### src/rtl/hack_cpu_mc_if.sv
// Instruction-fetch and data-memory handshake bus of the multi-cycle Hack core.
// The core is the master; ROM and RAM/MMIO fabric sit on the slave side.
interface hack_cpu_mc_if #(
    parameter int unsigned WIDTH    = 16,
    parameter int unsigned PC_WIDTH = 15
);
    logic                instr_req;
    logic [PC_WIDTH-1:0] instr_addr;
    logic [15:0]         instr_rdata;
    logic                instr_ready;

    logic                mem_req;
    logic                mem_we;
    logic [WIDTH-1:0]    mem_addr;
    logic [WIDTH-1:0]    mem_wdata;
    logic [WIDTH-1:0]    mem_rdata;
    logic                mem_ready;

    modport master (
        output instr_req, instr_addr, mem_req, mem_we, mem_addr, mem_wdata,
        input  instr_rdata, instr_ready, mem_rdata, mem_ready
    );

    modport slave (
        input  instr_req, instr_addr, mem_req, mem_we, mem_addr, mem_wdata,
        output instr_rdata, instr_ready, mem_rdata, mem_ready
    );
endinterface

### src/rtl/hack_cpu_mc.sv
// Multi-cycle Hack CPU: FETCH -> (MREAD) -> EXEC -> (MWRITE), with halt detection
// on the "@LOOP; 0;JMP" idiom and a retire strobe per finished instruction.
module hack_cpu_mc #(
    parameter int unsigned WIDTH        = 16,
    parameter int unsigned PC_WIDTH     = 15,
    parameter int unsigned RESET_VECTOR = 0
) (
    input  logic                clk,
    input  logic                reset_n,
    hack_cpu_mc_if.master       bus,
    output logic [PC_WIDTH-1:0] pc,
    output logic                retire,
    output logic                halted
);

    typedef enum logic [2:0] {
        S_FETCH  = 3'd0,
        S_MREAD  = 3'd1,
        S_EXEC   = 3'd2,
        S_MWRITE = 3'd3,
        S_HALT   = 3'd4
    } state_e;

    state_e              state_q;
    logic [WIDTH-1:0]    a_q;
    logic [WIDTH-1:0]    d_q;
    logic [WIDTH-1:0]    y_q;
    logic [PC_WIDTH-1:0] pc_q;
    logic [15:0]         ir_q;
    logic [WIDTH-1:0]    maddr_q;
    logic [WIDTH-1:0]    wdata_q;
    logic                ireq_q;
    logic                mreq_q;
    logic                mwe_q;
    logic                retire_q;
    logic                halted_q;

    // Decode fields of the latched instruction
    logic       is_c;
    logic       use_m;
    logic       zx, nx, zy, ny, fn, no;
    logic       dst_a, dst_d, dst_m;
    logic [2:0] jmp;

    assign is_c  = ir_q[15];
    assign use_m = ir_q[12];
    assign zx    = ir_q[11];
    assign nx    = ir_q[10];
    assign zy    = ir_q[9];
    assign ny    = ir_q[8];
    assign fn    = ir_q[7];
    assign no    = ir_q[6];
    assign dst_a = ir_q[5];
    assign dst_d = ir_q[4];
    assign dst_m = ir_q[3];
    assign jmp   = ir_q[2:0];

    // Hack ALU at full data width
    logic [WIDTH-1:0] alu_x;
    logic [WIDTH-1:0] alu_y;
    logic [WIDTH-1:0] alu_out;

    always_comb begin
        alu_x = zx ? '0 : d_q;
        if (nx) alu_x = ~alu_x;
        alu_y = use_m ? y_q : a_q;
        if (zy) alu_y = '0;
        if (ny) alu_y = ~alu_y;
        alu_out = fn ? (alu_x + alu_y) : (alu_x & alu_y);
        if (no) alu_out = ~alu_out;
    end

    // Branch resolution; target and halt compare use A before any d1 write
    logic                zr;
    logic                ng;
    logic                take_jump;
    logic                halt_cond;
    logic [PC_WIDTH-1:0] a_tgt;
    logic [PC_WIDTH-1:0] pc_inc;
    logic [PC_WIDTH-1:0] pc_nxt;

    assign zr        = (alu_out == '0);
    assign ng        = alu_out[WIDTH-1];
    assign take_jump = (jmp[2] && ng) || (jmp[1] && zr) || (jmp[0] && !ng && !zr);
    assign a_tgt     = a_q[PC_WIDTH-1:0];
    assign pc_inc    = pc_q + PC_WIDTH'(1);
    assign pc_nxt    = (is_c && take_jump) ? a_tgt : pc_inc;
    assign halt_cond = (jmp == 3'b111) && (a_tgt == pc_q) && !dst_a && !dst_d && !dst_m;

    // Control FSM and architectural state
    always_ff @(posedge clk or negedge reset_n) begin
        if (!reset_n) begin
            state_q  <= S_FETCH;
            a_q      <= '0;
            d_q      <= '0;
            y_q      <= '0;
            pc_q     <= PC_WIDTH'(RESET_VECTOR);
            ir_q     <= '0;
            maddr_q  <= '0;
            wdata_q  <= '0;
            ireq_q   <= 1'b0;
            mreq_q   <= 1'b0;
            mwe_q    <= 1'b0;
            retire_q <= 1'b0;
            halted_q <= 1'b0;
        end else begin
            retire_q <= 1'b0;
            case (state_q)
                S_FETCH: begin
                    if (!ireq_q) begin
                        ireq_q <= 1'b1;
                    end else if (bus.instr_ready) begin
                        ireq_q <= 1'b0;
                        ir_q   <= bus.instr_rdata;
                        if (bus.instr_rdata[15] && bus.instr_rdata[12]) begin
                            mreq_q  <= 1'b1;
                            mwe_q   <= 1'b0;
                            maddr_q <= a_q;
                            state_q <= S_MREAD;
                        end else begin
                            state_q <= S_EXEC;
                        end
                    end
                end

                S_MREAD: begin
                    if (bus.mem_ready) begin
                        y_q     <= bus.mem_rdata;
                        mreq_q  <= 1'b0;
                        state_q <= S_EXEC;
                    end
                end

                S_EXEC: begin
                    pc_q <= pc_nxt;
                    if (!is_c) begin
                        a_q      <= WIDTH'(ir_q[14:0]);
                        retire_q <= 1'b1;
                        ireq_q   <= 1'b1;
                        state_q  <= S_FETCH;
                    end else begin
                        if (dst_a) a_q <= alu_out;
                        if (dst_d) d_q <= alu_out;
                        if (dst_m) begin
                            mreq_q  <= 1'b1;
                            mwe_q   <= 1'b1;
                            maddr_q <= a_q;
                            wdata_q <= alu_out;
                            state_q <= S_MWRITE;
                        end else begin
                            retire_q <= 1'b1;
                            if (halt_cond) begin
                                halted_q <= 1'b1;
                                state_q  <= S_HALT;
                            end else begin
                                ireq_q  <= 1'b1;
                                state_q <= S_FETCH;
                            end
                        end
                    end
                end

                S_MWRITE: begin
                    if (bus.mem_ready) begin
                        mreq_q   <= 1'b0;
                        mwe_q    <= 1'b0;
                        retire_q <= 1'b1;
                        ireq_q   <= 1'b1;
                        state_q  <= S_FETCH;
                    end
                end

                S_HALT: begin
                end

                default: begin
                    state_q <= S_FETCH;
                end
            endcase
        end
    end

    assign bus.instr_req  = ireq_q;
    assign bus.instr_addr = pc_q;
    assign bus.mem_req    = mreq_q;
    assign bus.mem_we     = mwe_q;
    assign bus.mem_addr   = maddr_q;
    assign bus.mem_wdata  = wdata_q;

    assign pc     = pc_q;
    assign retire = retire_q;
    assign halted = halted_q;

endmodule

### src/flat_wrapper.sv
// flat-port wrapper written by rule: the top's interface ports become plain ports
module hack_cpu_mc_flat 
#(
    parameter int unsigned WIDTH        = 16,
    parameter int unsigned PC_WIDTH     = 15,
    parameter int unsigned RESET_VECTOR = 0
)
  (clk, reset_n, pc, retire, halted, bus_instr_req, bus_instr_addr, bus_mem_req, bus_mem_we, bus_mem_addr, bus_mem_wdata, bus_instr_rdata, bus_instr_ready, bus_mem_rdata, bus_mem_ready);
  hack_cpu_mc_if #(.WIDTH(WIDTH), .PC_WIDTH(PC_WIDTH)) bus_i ();
  input  logic clk;
  input  logic reset_n;
  output logic [PC_WIDTH-1:0] pc;
  output logic retire;
  output logic halted;
  output wire logic [$bits(bus_i.instr_req)-1:0] bus_instr_req;
  output wire logic [$bits(bus_i.instr_addr)-1:0] bus_instr_addr;
  output wire logic [$bits(bus_i.mem_req)-1:0] bus_mem_req;
  output wire logic [$bits(bus_i.mem_we)-1:0] bus_mem_we;
  output wire logic [$bits(bus_i.mem_addr)-1:0] bus_mem_addr;
  output wire logic [$bits(bus_i.mem_wdata)-1:0] bus_mem_wdata;
  input wire logic [$bits(bus_i.instr_rdata)-1:0] bus_instr_rdata;
  input wire logic [$bits(bus_i.instr_ready)-1:0] bus_instr_ready;
  input wire logic [$bits(bus_i.mem_rdata)-1:0] bus_mem_rdata;
  input wire logic [$bits(bus_i.mem_ready)-1:0] bus_mem_ready;
  assign bus_instr_req = bus_i.instr_req;
  assign bus_instr_addr = bus_i.instr_addr;
  assign bus_mem_req = bus_i.mem_req;
  assign bus_mem_we = bus_i.mem_we;
  assign bus_mem_addr = bus_i.mem_addr;
  assign bus_mem_wdata = bus_i.mem_wdata;
  assign bus_i.instr_rdata = bus_instr_rdata;
  assign bus_i.instr_ready = bus_instr_ready;
  assign bus_i.mem_rdata = bus_mem_rdata;
  assign bus_i.mem_ready = bus_mem_ready;
  hack_cpu_mc #(.WIDTH(WIDTH), .PC_WIDTH(PC_WIDTH), .RESET_VECTOR(RESET_VECTOR)) u_core (.clk(clk), .reset_n(reset_n), .bus(bus_i), .pc(pc), .retire(retire), .halted(halted));
endmodule
### config.mk
export PLATFORM = asap7
export DESIGN_NAME = hack_cpu_mc_flat
export DESIGN_NICKNAME = d
export VERILOG_FILES = /design/src/rtl/hack_cpu_mc_if.sv /design/src/rtl/hack_cpu_mc.sv /design/src/flat_wrapper.sv
export SDC_FILE = /design/constraint.sdc
export NUM_CORES = 1
export LEC_CHECK = 0
export BUFFER_PORTS_ARGS = -buffer_cell BUFx4_ASAP7_75t_R
export CAP_MARGIN = 20
export CORE_MARGIN = 1
export CORE_UTILIZATION = 50
export CORNER = TC
export CTS_CLUSTER_DIAMETER = 20
export DETAILED_ROUTE_END_ITERATION = 12
export GPL_ROUTABILITY_DRIVEN = 0
export PLACE_DENSITY = 0.79
export SYNTH_ARGS = -nofsm -noshare
export SYNTH_HDL_FRONTEND = slang
export SYNTH_SLANG_ARGS = --single-unit
### constraint.sdc
# times in ps, capacitances in fF
create_clock -name clk -period 1075 [get_ports clk]
set_input_delay 161.25 -clock clk [delete_from_list [all_inputs] [get_ports clk]]
set_output_delay 161.25 -clock clk [all_outputs]
set_load 2 [all_outputs]
==> metrics.txt, run 1 <==
Vias/cell=7.639; Startpoint Class=flip-flop; status=complete, no violations; filler instances=1339; DR WL/cell=~2.3 um; Via Count=a little under 10000; Initial Utilization=0.5108; Core Footprint=about 260 um^2; Die Span Y=around 18 um; Ports=103; largest family of logic cells by synthesized area=compound AO/OA/AOI/OAI gates; Synth Area per Inst=0.1318 um^2; clk sinks=119; Post-CTS Resized=0; die width=approximately 18 um; Mapped Area=131.4 um^2; WL final=2.961 mm; Max Clk Rate=1.215 GHz; Tightest Hold Check Type=reg2reg; CTS root buffer=BUFx4; grt ovf=0; Final Skew=9.485 ps; Worst setup EP type=flip-flop; post-route minimum period=822.9 ps; Slew Viols, Final=0; Die Area=about 330 um^2; relative slew slack=0.1607; initial DRC count=roughly 250; drt drc=0; Final TNS setup=0 ps; ANT nets after route=0; post-synthesis sequential area ratio=0.3434; Post-synth ARST share=1.000; Max-cap violations=0; flops & latches, synth=119; largest net degree at the start of global routing=66; Simple-Gate Fraction of Synth Area=0.2336; first-pass GRT wire length=4.560 mm; Fin. Hold Viols=0; H-tree depth=4; setup violators final=0; setup bufs post-CTS=0; library cells used by synthesis=44; number of global-route vias before repair=approximately 8600; Port Buffers=102; GRT Resource Usage Total=0.1091; worst-margin pin slew=268.6 ps; RSZ-0062 raised after global routing=no; clk buf depth=2; CTS Hold Buffers Added=0; adder-cell share of the synthesized area=0.007546; post-synthesis compound-gate area fraction=0.2398; crit share post-route=0.7655; Num CTS Buffers=17; n_diodes=0; share of layout cells above drive strength 1=0.3416; drt first pass iters=4; Cell Rows=59; Worst-Skew Late Latency=88 ps; CP Class=reg2reg; YS warnings=1; clk slew on worst S/H paths=16 ps; worst endpoint required time=1140 ps; most frequently used flop master after synthesis=DFFASRHQNx1; CP max FO=30; P&R area growth vs syn=13.55%; Cells after Synth=997; post-synthesis xor/xnor area fraction=0.08823; Crit path arrival time=~890 ps; final net count=between 1000 and 1500; CTS tree=done; estimated wirelength of the detail-placed design=2.193 mm
cell usage after synthesis (all sizes together), types with 18 or more instances:
cell type | n | share of area
AND3 | 21 | 0.014
DFFASRHQN | 119 | 0.34
INV | 110 | 0.037
NOR2 | 56 | 0.037
OA211 | 47 | 0.042
XOR2 | 19 | 0.023
AO21 | 103 | 0.069
OA21 | 50 | 0.039
AND2 | 55 | 0.037
XNOR2 | 53 | 0.065
BUF | 85 | 0.050
NAND3 | 18 | 0.022
OR3 | 38 | 0.025
NAND2 | 67 | 0.045
cell families (layout without fill, tap and decap cells):
group,after synthesis,count (layout)
xor+xnor,72,72
compound gates,283,283
simple gates,320,320
fa+ha+maj,7,7
buf+inv,195,251
other cells,1,119
flops,119,119
sequential cells by signal, indices dropped and copies added (netlist names):
signal,cells
u_core.y_q,16
u_core.bus.instr_addr,15
u_core.ir_q,16
u_core.d_q,16
u_core.bus.mem_wdata,16
u_core.bus.mem_req,1
u_core.state_q,3
u_core.halted,1
u_core.bus.mem_addr,16
u_core.bus.instr_req,1
u_core.a_q,16
u_core.bus.mem_we,1
u_core.retire,1
layout by cell type (no fill, tap or decap), types with 14 or more instances in the layout:
cell	count
INVx1	108
DFFASRHQNx1	119
OR2x2	15
OA21x2	50
AO21x1	103
OR4x1	15
OR3x1	38
OA211x2	47
BUFx4	103
NAND3x1	18
AND3x1	21
OAI21x1	15
XNOR2x2	50
AND2x2	55
XOR2x2	19
AOI21x1	17
NAND2x1	67
BUFx10	16
AND4x1	14
TIEHIx1	119
NOR2x1	56
critical path: stages (launching register included):
cell and delay, ps:
DFFASRHQNx1 139, INVx2 46, AO21x1 39, AND2x2 28, AND2x2 23, FAx1 42, INVx1 35, OR3x1 38
OR3x1 31, AND4x1 27, OR5x1 44, AO21x1 24, OR4x1 38, OR5x1 57, OA31x2 29, OA31x2 70
NAND3x1 44, OA211x2 31
metal layers:
metal | global-route usage | vias to the layer above | wire length (um)
M5 | 0.01743 | 2 | 57
M1 | - | 3590 | -
M4 | 0.04054 | 83 | 421
M3 | 0.2116 | 771 | 1402
M7 | 0 | - | 0
M2 | 0.2667 | 5401 | 1078
M6 | 0 | 0 | 1
worst paths after layout:
| kind | start | end | slack [ps] | depth (start not counted) |
|---|---|---|---|---|
| min in group asynchronous | reset_n | u_core.bus.mem_addr[7] | 90 | 1 |
| worst min register to register | u_core.halted | u_core.halted | 55 | 1 |
| worst max register to register | u_core.ir_q[10] | u_core.bus.instr_addr[13] | 252 | 17 |
| max in group asynchronous | reset_n | u_core.y_q[0] | 813 | 2 |
| worst min-delay path | u_core.halted | u_core.halted | 55 | 1 |
| worst max-delay path | u_core.ir_q[10] | u_core.bus.instr_addr[13] | 252 | 17 |
stage by stage:
step	util	hold WS [ps]	setup slack (ps)	cells	instance area, um^2
6_report	0.5800	55.24	252.1	1289	149.2
5_1_grt	0.5800	58.15	229.5	1289	149.2
3_3_place_gp	0.5614	55.93	287.9	1257	144.4
2_1_floorplan	-	53.90	423.8	1115	136.5
4_1_cts	0.5800	56.14	270.0	1289	149.2
3_5_place_dp	0.5614	56.13	275.2	1257	144.4
area by class of cell:
cell class	instances	area, um^2	share of cell area
clock buffers	18	3.543	0.02375
clock inverters	14	1.239	0.008307
inverters	110	4.841	0.03245
multi-input cells	682	74.78	0.5013
flip-flops and latches	119	45.11	0.3024
well taps	118	3.441	0.02306
tie cells	119	5.205	0.03489
repair buffers	109	11.02	0.07389
Power of run 1 is left out: the tool's default activity adds up to more than one toggle a clock period on the data nets, which glitch-free logic cannot reach.
==> run 2, diff against run 1 <==
clock period = 760 ps   (was 1075 ps; I/O delays follow)
==> run 2 against run 1 <==
Effect of this change: hold slack got worse by 7.6 ps; highest routed layer unchanged; cell count rose by 0.47%; wire length rose by 0.30%; global-route usage barely moved; first-iteration DRC count rose by 21%; maximum frequency rose by 14%; via count fell by 0.88%; flip-flop and latch count did not move; clock skew fell by 4.0 ps; sequential share of layout area fell by 0.21 points.
==> metrics.txt, run 2 (synthesized netlist as in run 1, its figures left out) <==
status=complete, no violations (unchanged); final net count=1201 (was 1195); worst endpoint required time=823 ps (was 1140 ps); Worst setup EP type=flip-flop (unchanged); relative slew slack=0.1739 (was 0.1607); estimated wirelength of the detail-placed design=2.207 mm (was 2.193 mm); Max Clk Rate=1.385 GHz (was 1.215 GHz); CP endpoint=u_core.bus.instr_addr[12] (was u_core.bus.instr_addr[13]); crit path from=u_core.ir_q[9] (was u_core.ir_q[10]); clk slew on worst S/H paths=16 ps (about the same); drt first pass iters=5 (was 4); Worst-Skew Late Latency=85 ps (was 88 ps); worst reg2reg path depth=17 (unchanged); P&R area growth vs syn=14.34% (was 13.55%); Port Buffers=102 (unchanged); Post-CTS Resized=0 (unchanged); Ports=103 (unchanged); Via Count=9760 (was 9847); crit share post-route=0.9503 (was 0.7655); Slew Viols, Final=0 (unchanged); Crit Reg-Reg Startpoint=u_core.ir_q[9] (was u_core.ir_q[10]); CP Class=reg2reg (unchanged); register area=45.11 um^2 (unchanged); Startpoint Class=flip-flop (unchanged); H-tree depth=4 (unchanged); Vias/cell=7.537 (was 7.639); Multi-input gate area=74.78 um^2 (unchanged); WL final=2.970 mm (was 2.961 mm); Cell Rows=59 (unchanged); worst-margin pin slew=264.4 ps (was 268.6 ps); Max-cap violations=0 (unchanged); die width=18.21 um (unchanged); CTS tree=done (unchanged); GRT Resource Usage Total=0.1090 (was 0.1091); Num CTS Buffers=17 (unchanged); Final Skew=5.443 ps (was 9.485 ps); Crit path arrival time=786 ps (was 887 ps); R2R Path End=u_core.bus.instr_addr[12] (was u_core.bus.instr_addr[13]); Tightest Hold Check Type=in2async (was reg2reg); ANT nets after route=0 (unchanged); n_diodes=0 (unchanged); largest net degree at the start of global routing=73 (was 66); clk buf depth=2 (unchanged); Die Area=331.6 um^2 (unchanged); placed cell count=1263 (was 1257); setup bufs post-CTS=0 (unchanged); Core Footprint=257.2 um^2 (unchanged); R2R Setup Slk=38 ps (was 252 ps); CTS Hold Buffers Added=0 (unchanged); Initial Utilization=0.5108 (unchanged); Die Span Y=18.21 um (unchanged); post-route minimum period=722.2 ps (was 822.9 ps); fin cells=1295 (was 1289); drt drc=0 (unchanged); initial DRC count=298 (was 247); grt ovf=0 (unchanged); setup violators final=0 (unchanged); Final TNS setup=0 ps (unchanged); DR WL/cell=2.293 um (was 2.297 um); number of global-route vias before repair=8725 (was 8630); most frequent cells in the layout=DFFASRHQNx1, TIEHIx1, INVx1, AO21x1, BUFx4 (unchanged); CP max FO=22 (was 30); first-pass GRT wire length=4.572 mm (was 4.560 mm); CTS root buffer=BUFx4 (unchanged); share of layout cells above drive strength 1=0.3449 (was 0.3416); Fin. Hold Viols=0 (unchanged); clk sinks=119 (unchanged); filler instances=1296 (was 1339); RSZ-0062 raised after global routing=no (unchanged)
[run 2: changes by cell type in the layout (fill, tap and decap cells not counted)]
cell    before  now
BUFx10      16   20
INVx6        2    3
BUFx8        1    0
INVx3        6    3
INVx4        3    2
BUFx3        7   12
BUFx6f       0    1
[run 2: per-layer routing]
| metal | wire (um) | GRT usage | vias to the layer above |
|---|---|---|---|
| M7 | 0 | 0 | - |
| M6 | 1 | 0 | 0 |
| M5 | 74 | 0.02040 | 4 |
| M4 | 411 | 0.03300 | 100 |
| M3 | 1428 | 0.2131 | 801 |
| M2 | 1054 | 0.2686 | 5252 |
| M1 | - | - | 3603 |
[run 2: area by class of cell]
cell class | count | area share
flip-flops and latches | 119 | 0.3003
multi-input cells | 682 | 0.4978
inverters | 110 | 0.03222
repair buffers | 115 | 0.07726
well taps | 118 | 0.02291
clock buffers | 21 | 0.02786
tie cells | 119 | 0.03465
clock inverters | 11 | 0.006988
[run 2: through the flow]
step	utilization	setup slack, ps	hold slack (ps)	area, um^2
4_1_cts	0.5840	50.82	55.56	150.2
6_report	0.5840	37.76	47.64	150.2
3_5_place_dp	0.5637	56.60	55.72	145.0
3_3_place_gp	0.5637	64.12	55.76	145.0
2_1_floorplan	-	108.8	53.90	136.5
5_1_grt	0.5840	22.77	52.28	150.2
[run 2: critical path, stage by stage, from the launching register on]
cell         delay, ps
DFFASRHQNx1         84
OA211x2             54
XNOR2x2             34
AND2x2              25
FAx1                40
INVx1               35
OR3x1               38
OR3x1               30
AND4x1              26
OR5x1               44
AO21x1              23
OR4x1               39
OR5x1               57
OA31x2              28
OA31x2              40
BUFx6f              37
NAND3x1             26
OA211x2             30
[run 2: how the worst min path moves through the flow]
stage / cells past startpoint / to / slack [ps]
2_1_floorplan: 1 / u_core.halted / 54
3_3_place_gp: 1 / u_core.halted / 56
3_5_place_dp: 1 / u_core.halted / 56
4_1_cts: 2 / u_core.y_q[12] / 56
5_1_grt: 2 / u_core.y_q[1] / 52
6_report: 1 / u_core.bus.mem_addr[8] / 48
Power of run 2 is left out for the same reason.
